<file path="config.mk">
export PLATFORM = asap7
export DESIGN_NAME = data_mem_ctrl
export DESIGN_NICKNAME = d
export VERILOG_FILES = /design/src/rtl/data_mem_ctrl_pkg.sv /design/src/rtl/load_store_align.sv /design/src/rtl/data_mem_ctrl.sv
export SDC_FILE = /design/constraint.sdc
export NUM_CORES = 1
export LEC_CHECK = 0
export BUFFER_PORTS_ARGS = -buffer_cell BUFx2_ASAP7_75t_R
export CAP_MARGIN = 20
export CORE_MARGIN = 1
export CORE_UTILIZATION = 48
export CORNER = TC
export DETAILED_ROUTE_END_ITERATION = 7
export PLACE_DENSITY = 0.87
export SYNTH_ARGS = -nofsm -noshare
export SYNTH_HDL_FRONTEND = slang
export SYNTH_SLANG_ARGS = --single-unit
</file>
<file path="constraint.sdc">
# times in ps, capacitances in fF
create_clock -name CLK -period 310 [get_ports CLK]
set_clock_uncertainty 15 [all_clocks]
set_input_delay 62 -clock CLK [delete_from_list [all_inputs] [get_ports CLK]]
set_output_delay 62 -clock CLK [all_outputs]
set_load 0.5 [all_outputs]
</file>
<file path="src/rtl/data_mem_ctrl_pkg.sv">
// Shared types and constants for the data memory sequencer.
// FSM encoding, RV32I load/store FUNC3 codes and default timeout.
package data_mem_ctrl_pkg;

  typedef enum logic [1:0] {
    IDLE = 2'd0,
    WAIT = 2'd1,
    DONE = 2'd2
  } state_e;

  localparam logic [2:0] F3_B  = 3'b000;
  localparam logic [2:0] F3_H  = 3'b001;
  localparam logic [2:0] F3_W  = 3'b010;
  localparam logic [2:0] F3_BU = 3'b100;
  localparam logic [2:0] F3_HU = 3'b101;

  localparam int unsigned TIMEOUT_DEFAULT = 255;

endpackage

</file>
<file path="src/rtl/load_store_align.sv">
// Combinational access decode: legality, byte enables, store lane
// replication and load byte/halfword extraction with extension.
module load_store_align
  import data_mem_ctrl_pkg::*;
(
  input  logic        is_write,
  input  logic [2:0]  func3,
  input  logic [1:0]  offset,
  input  logic [31:0] wdata,
  input  logic [2:0]  ld_func3,
  input  logic [1:0]  ld_offset,
  input  logic [31:0] rdata,
  output logic        legal,
  output logic [3:0]  be,
  output logic [31:0] wdata_rep,
  output logic [31:0] ld_data
);

  logic [31:0] shifted;

  always_comb begin
    legal     = 1'b0;
    be        = 4'b1111;
    wdata_rep = wdata;
    case (func3)
      F3_B: begin
        legal = 1'b1;
        if (is_write) begin
          be        = 4'b0001 << offset;
          wdata_rep = {4{wdata[7:0]}};
        end
      end
      F3_H: begin
        legal = !offset[0];
        if (is_write) begin
          be        = 4'b0011 << offset;
          wdata_rep = {2{wdata[15:0]}};
        end
      end
      F3_W: begin
        legal = (offset == 2'b00);
      end
      F3_BU, F3_HU: begin
        // unsigned forms exist only for loads
        legal = !is_write && !((func3 == F3_HU) && offset[0]);
      end
      default: begin
        legal = 1'b0;
      end
    endcase
  end

  assign shifted = rdata >> {ld_offset, 3'b000};

  always_comb begin
    ld_data = 32'h0;
    case (ld_func3)
      F3_B:    ld_data = {{24{shifted[7]}}, shifted[7:0]};
      F3_H:    ld_data = {{16{shifted[15]}}, shifted[15:0]};
      F3_W:    ld_data = rdata;
      F3_BU:   ld_data = {24'h0, shifted[7:0]};
      F3_HU:   ld_data = {16'h0, shifted[15:0]};
      default: ld_data = 32'h0;
    endcase
  end

endmodule

</file>
<file path="src/rtl/data_mem_ctrl.sv">
// MEM-stage sequencer for a handshaked data memory: latches the access,
// holds a level request until ack or timeout, stalls the pipeline meanwhile.
module data_mem_ctrl
  import data_mem_ctrl_pkg::*;
#(
  parameter int unsigned TIMEOUT_CYCLES = TIMEOUT_DEFAULT
) (
  input  logic        CLK,
  input  logic        RST,
  input  logic        MEM_READ,
  input  logic        MEM_WRITE,
  input  logic [2:0]  FUNC3,
  input  logic [31:0] ADDRESS,
  input  logic [31:0] WRITE_DATA,
  output logic        STALL,
  output logic [31:0] READ_DATA,
  output logic        MISALIGNED,
  output logic        BUS_ERR,
  output logic        DM_REQ,
  output logic        DM_WE,
  output logic [31:0] DM_ADDR,
  output logic [3:0]  DM_BE,
  output logic [31:0] DM_WDATA,
  input  logic [31:0] DM_RDATA,
  input  logic        DM_ACK
);

  localparam logic [7:0] TO_LAST = 8'(TIMEOUT_CYCLES - 1);

  state_e      state_q, state_d;
  logic        req_q, req_d;
  logic        we_q, we_d;
  logic [31:0] addr_q, addr_d;
  logic [3:0]  be_q, be_d;
  logic [31:0] wdata_q, wdata_d;
  logic [2:0]  f3_q, f3_d;
  logic [1:0]  off_q, off_d;
  logic [31:0] rdata_q, rdata_d;
  logic        berr_q, berr_d;
  logic [7:0]  cnt_q, cnt_d;

  logic        access;
  logic        legal;
  logic [3:0]  be_n;
  logic [31:0] wdata_n;
  logic [31:0] ld_data;

  assign access = MEM_READ | MEM_WRITE;

  load_store_align u_align (
    .is_write  (MEM_WRITE),
    .func3     (FUNC3),
    .offset    (ADDRESS[1:0]),
    .wdata     (WRITE_DATA),
    .ld_func3  (f3_q),
    .ld_offset (off_q),
    .rdata     (DM_RDATA),
    .legal     (legal),
    .be        (be_n),
    .wdata_rep (wdata_n),
    .ld_data   (ld_data)
  );

  always_comb begin
    state_d = state_q;
    req_d   = req_q;
    we_d    = we_q;
    addr_d  = addr_q;
    be_d    = be_q;
    wdata_d = wdata_q;
    f3_d    = f3_q;
    off_d   = off_q;
    rdata_d = rdata_q;
    berr_d  = 1'b0;
    cnt_d   = cnt_q;
    unique case (state_q)
      IDLE: begin
        if (access && legal) begin
          state_d = WAIT;
          req_d   = 1'b1;
          we_d    = MEM_WRITE;
          addr_d  = {ADDRESS[31:2], 2'b00};
          be_d    = be_n;
          wdata_d = wdata_n;
          f3_d    = FUNC3;
          off_d   = ADDRESS[1:0];
          cnt_d   = 8'd0;
        end
      end
      WAIT: begin
        if (DM_ACK) begin
          state_d = DONE;
          req_d   = 1'b0;
          if (!we_q) rdata_d = ld_data;
        end else if (cnt_q == TO_LAST) begin
          state_d = DONE;
          req_d   = 1'b0;
          rdata_d = 32'h0;
          berr_d  = 1'b1;
        end else begin
          cnt_d = cnt_q + 8'd1;
        end
      end
      DONE: begin
        state_d = IDLE;
        cnt_d   = 8'd0;
      end
      default: begin
        state_d = IDLE;
        req_d   = 1'b0;
      end
    endcase
  end

  always_ff @(posedge CLK or negedge RST) begin
    if (!RST) begin
      state_q <= IDLE;
      req_q   <= 1'b0;
      we_q    <= 1'b0;
      addr_q  <= 32'h0;
      be_q    <= 4'h0;
      wdata_q <= 32'h0;
      f3_q    <= 3'h0;
      off_q   <= 2'h0;
      rdata_q <= 32'h0;
      berr_q  <= 1'b0;
      cnt_q   <= 8'd0;
    end else begin
      state_q <= state_d;
      req_q   <= req_d;
      we_q    <= we_d;
      addr_q  <= addr_d;
      be_q    <= be_d;
      wdata_q <= wdata_d;
      f3_q    <= f3_d;
      off_q   <= off_d;
      rdata_q <= rdata_d;
      berr_q  <= berr_d;
      cnt_q   <= cnt_d;
    end
  end

  assign STALL = RST & (((state_q == IDLE) & access & legal) |
                        (state_q == WAIT));
  assign MISALIGNED = RST & (state_q == IDLE) & access & !legal;

  assign DM_REQ    = req_q;
  assign DM_WE     = we_q;
  assign DM_ADDR   = addr_q;
  assign DM_BE     = be_q;
  assign DM_WDATA  = wdata_q;
  assign READ_DATA = rdata_q;
  assign BUS_ERR   = berr_q;

endmodule
</file>
==> impl_results.md, run 1 <==
* Detailed Route Iter0 Violations at about 300
* Tcrit/Tclk final at 1.08
* Crit-path max cell delay at a little under 70 ps
* Layout net count at 1,159
* Die width at around 16 um
* Leakage at roughly 93 nW
* Slew HR at 0.499
* Warnings, synthesis at 1
* CP dominant cell by count: OA21x2
* Total congestion overflow at 0
* Library cells used by synthesis at 35
* Placed cells at 1,074
* Worst-path clk slew at between 15 and 20 ps
* Compound-gate portion of the synthesized area at 0.227
* Violated checks: negative setup slack
* Crit path max fanout at 4
* Crit path DAT at roughly 260 ps
* CTS sink cnt at 116
* Synth top area share at 0.487
* Register area share after synthesis at 0.487
* MaxCap Viol Count at 0
* # setup viols final at 2
* Power Dens Cells at around 18,000 nW/um^2
* CP Capture Type: output pin
* DRT Pass-1 Iters at 4
* Core area at 184 um^2
* M3 GRT Util at 0.232
* Post-Syn Area at approximately 90 um^2
* DRC viols at 0
* Post-DP HPWL at between 1.5 and 2 mm
* CTS tree: built
* Via density at 6.76
* Largest net degree at the start of global routing at 85
* Final WS setup at -23.9 ps
* Post-Layout Cell Count at approximately 1,200
* Xor/xnor cell area share of the yosys netlist at 0.00178
* Syn Inst Count at between 600 and 700
* Initial Util at 0.489
* Min Hold Slack at 4.42 ps
* Worst skew pair latency at 83 ps
* Crit path cell chain: OA21x2 -> AND3x4 -> OA21x2 -> BUFx3
* Worst slew pin tran at around 160 ps
* Syn Area/Cell at 0.138 um^2
* WL/cell at 2.04 um
* M4 Use GR at 0.0553
* Total GRT Usage at 0.117
* CTS Buffer Depth at 2
* Area growth syn-to-layout at 38.0%
* Fin. Hold Viols at 0
* RSZ-0062 raised after global routing: true
* Vias in the first global route at 7,278
* Outcome: finished, violations left
* Largest family of logic cells by synthesized area: compound AO/OA/AOI/OAI gates
* H-tree depth at 4
* Via count at ~8,000
* Global placement routability congestion at around 0.62
* Seq. cell area at ~44 um^2
* Peak VDD IR at approximately 0.0062 V
* Die height at between 15 and 20 um
* Peak Freq at between 2000 and 3000 MHz
* CP Class: reg2out
* I/O pin total at 209
* Period minus WS final at 334 ps
* Busiest grt layer: M2
* Multi-input logic area at between 30 and 40 um^2
* Site Rows at 50
* CP max-delay cell: DFFASRHQNx1
* PortBufs at a little over 200
* Die ar. at about 250 um^2
* Synth area leaders: DFFASRHQNx1, AND2x2, AO21x1, INVx1, AO221x1
* WP data required at around 230 ps
* Synth area leader: DFFASRHQNx1
* Fillers at 914
* Slew Viols, Final at 0
* Post-placement cell area at about 110 um^2
* WL final at approximately 2.4 mm
* Simple-gate share of the synthesized area at 0.189
* Fin area at ~120 um^2
* Hold path start: WRITE_DATA[2]
* Antenna viol nets, final at 0
* Diodes inserted at 0
* Root Driver: BUFx4
* Cts bufs inserted at 17
* GRT M2 Usage at 0.255
* First-pass GRT wire length at roughly 3.7 mm
* Crit path launch: state_q[1]$_DFFE_PN0P_
* Fraction of the mapped netlist area in adder cells at 0
* Share of layout cells above drive strength 1 at 0.470
* RR Startpoint: state_q[1]$_DFFE_PN0P_
* CP startpoint kind: flip-flop
* FF+latch count, synth at between 100 and 150
* Worst min path class: in2reg
## cell type report
type | count | area share
clock buffer | 19 | 0.0303
clock inverter | 13 | 0.0179
inverter | 121 | 0.0426
multi-input combinational | 376 | 0.304
sequential | 116 | 0.353
tap | 100 | 0.0234
tie | 118 | 0.0414
timing repair buffer | 305 | 0.187
## per-stage QoR
step	setup WS, ps	total power, W	TNS (ps)	util
after global placement	5.59	0.00171	0	0.618
after detailed placement	0.275	0.00173	0	0.618
after floorplan	2.89	0.00139	0	-
final	-23.9	0.00225	-39.3	0.676
after CTS	-25.0	0.00224	-42.8	0.673
after global routing	-30.3	0.00233	-51.4	0.676
## critical path, delay by kind of cell (launching register included)
| family | cells | cell delay [ps] |
|---|---|---|
| DFF | 1 | 70 |
| buffers and inverters | 1 | 18 |
| AOI/OAI and AO/OA | 2 | 57 |
| and+or+nand+nor | 1 | 29 |
## flip-flops by register name, summed over array words and instances, names as in the netlist
name       flops
BUS_ERR        1
DM_ADDR       30
DM_WDATA      32
f3_q           3
state_q        2
cnt_q          8
off_q          2
DM_REQ         1
DM_BE          4
DM_WE          1
READ_DATA     32
## per-layer routing
layer	up-vias	routed length [um]	share of wire
M3	766	1150	0.48
M4	129	388	0.16
M2	4129	750	0.32
M7	-	0	0
M1	2873	-	-
M5	0	95	0.040
M6	0	0	0
## synthesized netlist by cell type, drive strengths merged
library cell    n
AND3           23
AND2          107
AO21           98
DFFASRHQN     116
AND5            3
AO22            2
TIELO           1
OR2             5
TIEHI           1
XNOR2           1
OR5             3
NOR3            1
OA21           21
NAND2          10
AND4            2
OR4             8
AOI21           8
AO222          14
OA211           9
AO32            2
OAI22           2
AO221          24
OA22            1
BUF            40
OAI21           6
INV           121
OA31            1
NOR2            6
NAND3           1
OR3            18
## cell families (layout without fill, tap and decap cells)
| group | after synthesis | after routing |
|---|---|---|
| buffers and inverters | 161 | 458 |
| other | 2 | 118 |
| XOR/XNOR | 1 | 1 |
| flip-flops | 116 | 116 |
| AND/OR/NAND/NOR | 187 | 187 |
| AO/OA/AOI/OAI | 188 | 188 |
## what timing repair did
item,CTS,global route
hold endpoints to repair,85,3
hold buffers,54,3
setup buffers,2,3
gates resized for setup,2,0
pin swaps,1,1
endpoints found under the setup margin,2,2
## path summary, 6_finish.rpt
kind	end	slack, ps	depth (start not counted)
min	DM_WDATA[2]$_DFFE_PN0P_	4	3
max reg2reg	DM_WDATA[20]$_DFFE_PN0P_	5	7
max in group asynchronous	READ_DATA[4]$_DFFE_PN0P_	211	3
min reg2reg	DM_BE[0]$_DFFE_PN0P_	44	1
max	STALL	-24	4
min in group asynchronous	DM_ADDR[14]$_DFFE_PN0P_	9	3
## placed cells by master, fill, tap and decap left out, types with 3 or more instances in the layout
master,instances
INVx5,6
AND5x1,3
DFFASRHQNx1,116
AND2x2,107
OA21x2,21
AO221x1,24
OR5x1,3
AND3x1,21
OA211x2,9
OR2x2,5
BUFx3,37
AO222x2,14
TIEHIx1,116
AOI21x1,8
OR3x1,18
AO21x1,98
OAI21x1,6
NOR2x1,4
BUFx10,18
INVx1,120
OR4x1,8
BUFx2,260
NAND2x1,9
BUFx6f,8
## power by group
part | internal, W | switching, W
logic | 0.000529 | 0.000448
clock network | 0.000279 | 0.000223
registers | 0.000694 | 0.0000781
Note: power is estimated with default switching activity, not from simulation.
==> inputs of run 2 (changes only) <==
- CORE_UTILIZATION: 48 -> 50
- clock period: 310 -> 410 ps (I/O delays scaled with it)
==> run 2 against run 1 <==
Compared with the run above:
- the run now ends clean
- register-to-register slack improved by 62 ps
- utilization decreased by 2.1 points
- sequential power decreased by 23%
- via count decreased by 6.2%
- non-clock buffer count decreased by 88
- global-route usage decreased by 0.60 points
- count of clock-buffer cells in the layout increased by 1
- final cell count decreased by 7.9%
- clock power decreased by 28%
==> impl_results.md, run 2 (synthesis gave the netlist of run 1 again) <==
* M3 WL at between 1 and 1.5 mm
* Register-to-register setup slack at 67 ps
* Worst R2R Path Depth at 5
* Most frequent cells in the layout: BUFx2, INVx1, DFFASRHQNx1, TIEHIx1, AND2x2
* Slew HR at 0.455
* Root Driver: BUFx4
* Die width at 15.4 um
* Setup Buffers After CTS at 0
* Share of layout cells above drive strength 1 at 0.419
* Layout net count at 1,071
* Diodes inserted at 0
* CP startpoint kind: flip-flop
* Total congestion overflow at 0
* Core area at roughly 180 um^2
* Worst slew pin tran at around 170 ps
* CTS Buffer Depth at 2
* Crit path max fanout at 9
* M4 WL at a little under 400 um
* Crit path launch: state_q[0]$_DFFE_PN0P_
* R2R Path End: READ_DATA[22]$_DFFE_PN0P_
* Power Dens Cells at approximately 14,000 nW/um^2
* Placed cells at between 1,000 and 1,500
* RSZ-0062 raised after global routing: false
* Final TNS setup at 0 ps
* Initial Util at 0.510
* Crit path DAT at 274 ps
* Peak VDD IR at about 0.0039 V
* DP Worst Slack at around 43 ps
* Total GRT Usage at 0.111
* CP Capture Type: output pin
* M2 Wirelength at slightly below 700 um
* Top layer reached by signal wires: M5
* Slew Viols, Final at 0
* # setup viols final at 0
* Min Hold Slack at approximately 11 ps
* CP Class: reg2out
* Worst setup path endpoint: STALL
* WL final at 2.19 mm
* Outcome: finished, final reports clean
* First-pass GRT wire length at approximately 3.4 mm
* Worst min path class: in2reg
* MaxCap Viol Count at 0
* Site Rows at 49
* Fin. Hold Viols at 0
* Commonest non-fill, non-tap cell in the layout: BUFx2
* Tcrit/Tclk final at 0.906
* Global placement routability congestion at between 0.5 and 0.6
* CP max-delay cell: DFFASRHQNx1
* Post-DP HPWL at about 1.6 mm
* Crit path cell chain: INVx1 -> AND2x2 -> OA21x2 -> BUFx2
* H-tree depth at 4
* Worst-path clk slew at ~15 ps
* DRC viols at 0
* Detailed Route Iter0 Violations at 274
* RR Startpoint: off_q[1]$_DFFE_PN0P_
* Leakage at 82.8 nW
* Post-Layout Cell Count at approximately 1,100
* Peak Freq at about 2700 MHz
* CTS sink cnt at ~120
* WL/cell at roughly 2 um
* I/O pin total at around 210
* WP data required at 313 ps
* Final WS setup at between 30 and 40 ps
* Area growth syn-to-layout at 28.5%
* Cts bufs inserted at 17
* Worst skew pair latency at 86 ps
* Via density at between 6 and 7
* DRT Pass-1 Iters at 4
* Largest net degree at the start of global routing at roughly 110
* PortBufs at around 210
* Crit-path max cell delay at ~88 ps
* Vias in the first global route at 6,718
* Die height at roughly 15 um
* CTS tree: built
* Via count at about 7,400
* Antenna viol nets, final at 0
* Die ar. at about 240 um^2
* Period minus WS final at around 370 ps
[run 2: cell types whose count changed in the layout (fill, tap and decap cells not counted), sizes merged]
cell	delta
BUF	-87
INV	+1
CKINVDC	-4
[run 2: routing by layer]
metal  up-vias  track usage
M3         680        0.206
M6           0            0
M1        2695            -
M7           -            0
M4         107       0.0623
M2        3923        0.247
M5           0       0.0364
[run 2: cell type report]
type                       count  area [um^2]
clock buffer                  20         3.98
clock inverter                10        0.889
fill                         879         61.1
inverter                     121         5.31
multi-input combinational    376         37.7
sequential                   116         44.0
tap                           98         2.86
tie                          118         5.16
timing repair buffer         217         16.1
[run 2: worst max-delay path, delay by kind of cell (launching register included)]
| kind | cells | cell delay, ps |
|---|---|---|
| flip-flops | 1 | 88 |
| buffers and inverters | 2 | 42 |
| AO/OA/AOI/OAI | 1 | 26 |
| AND/OR/NAND/NOR | 1 | 33 |
[run 2: worst min path at each step]
stage | startpoint | end | depth (start not counted)
final | DM_RDATA[19] | READ_DATA[19]$_DFFE_PN0P_ | 2
after floorplan | DM_WDATA[10]$_DFFE_PN0P_ | DM_WDATA[10]$_DFFE_PN0P_ | 1
after global routing | DM_RDATA[19] | READ_DATA[19]$_DFFE_PN0P_ | 2
after global placement | DM_BE[0]$_DFFE_PN0P_ | DM_BE[0]$_DFFE_PN0P_ | 1
after CTS | DM_RDATA[19] | READ_DATA[19]$_DFFE_PN0P_ | 2
after detailed placement | DM_WDATA[20]$_DFFE_PN0P_ | DM_WDATA[20]$_DFFE_PN0P_ | 1
[run 2: power by group]
| group | switching, W | total [W] | leakage [nW] | internal, W |
|---|---|---|---|---|
| Sequential | 0.0000656 | 0.000591 | 19.5 | 0.000525 |
| Combinational | 0.000318 | 0.000691 | 56.2 | 0.000373 |
| Clock | 0.000150 | 0.000362 | 7.00 | 0.000213 |
| Total | 0.000533 | 0.00164 | 82.8 | 0.00111 |
[run 2: metrics by stage]
stage | util | cell area, um^2 | total power, W
2_1_floorplan | - | 95.4 | 0.00105
3_3_place_gp | 0.627 | 111 | 0.00127
3_5_place_dp | 0.627 | 111 | 0.00128
4_1_cts | 0.655 | 116 | 0.00165
5_1_grt | 0.655 | 116 | 0.00170
6_report | 0.655 | 116 | 0.00164
[run 2: timing repair]
item                                   CTS  global route
resized for setup                        0             0
hold buffers                             2             0
endpoints found under the hold margin    9             0
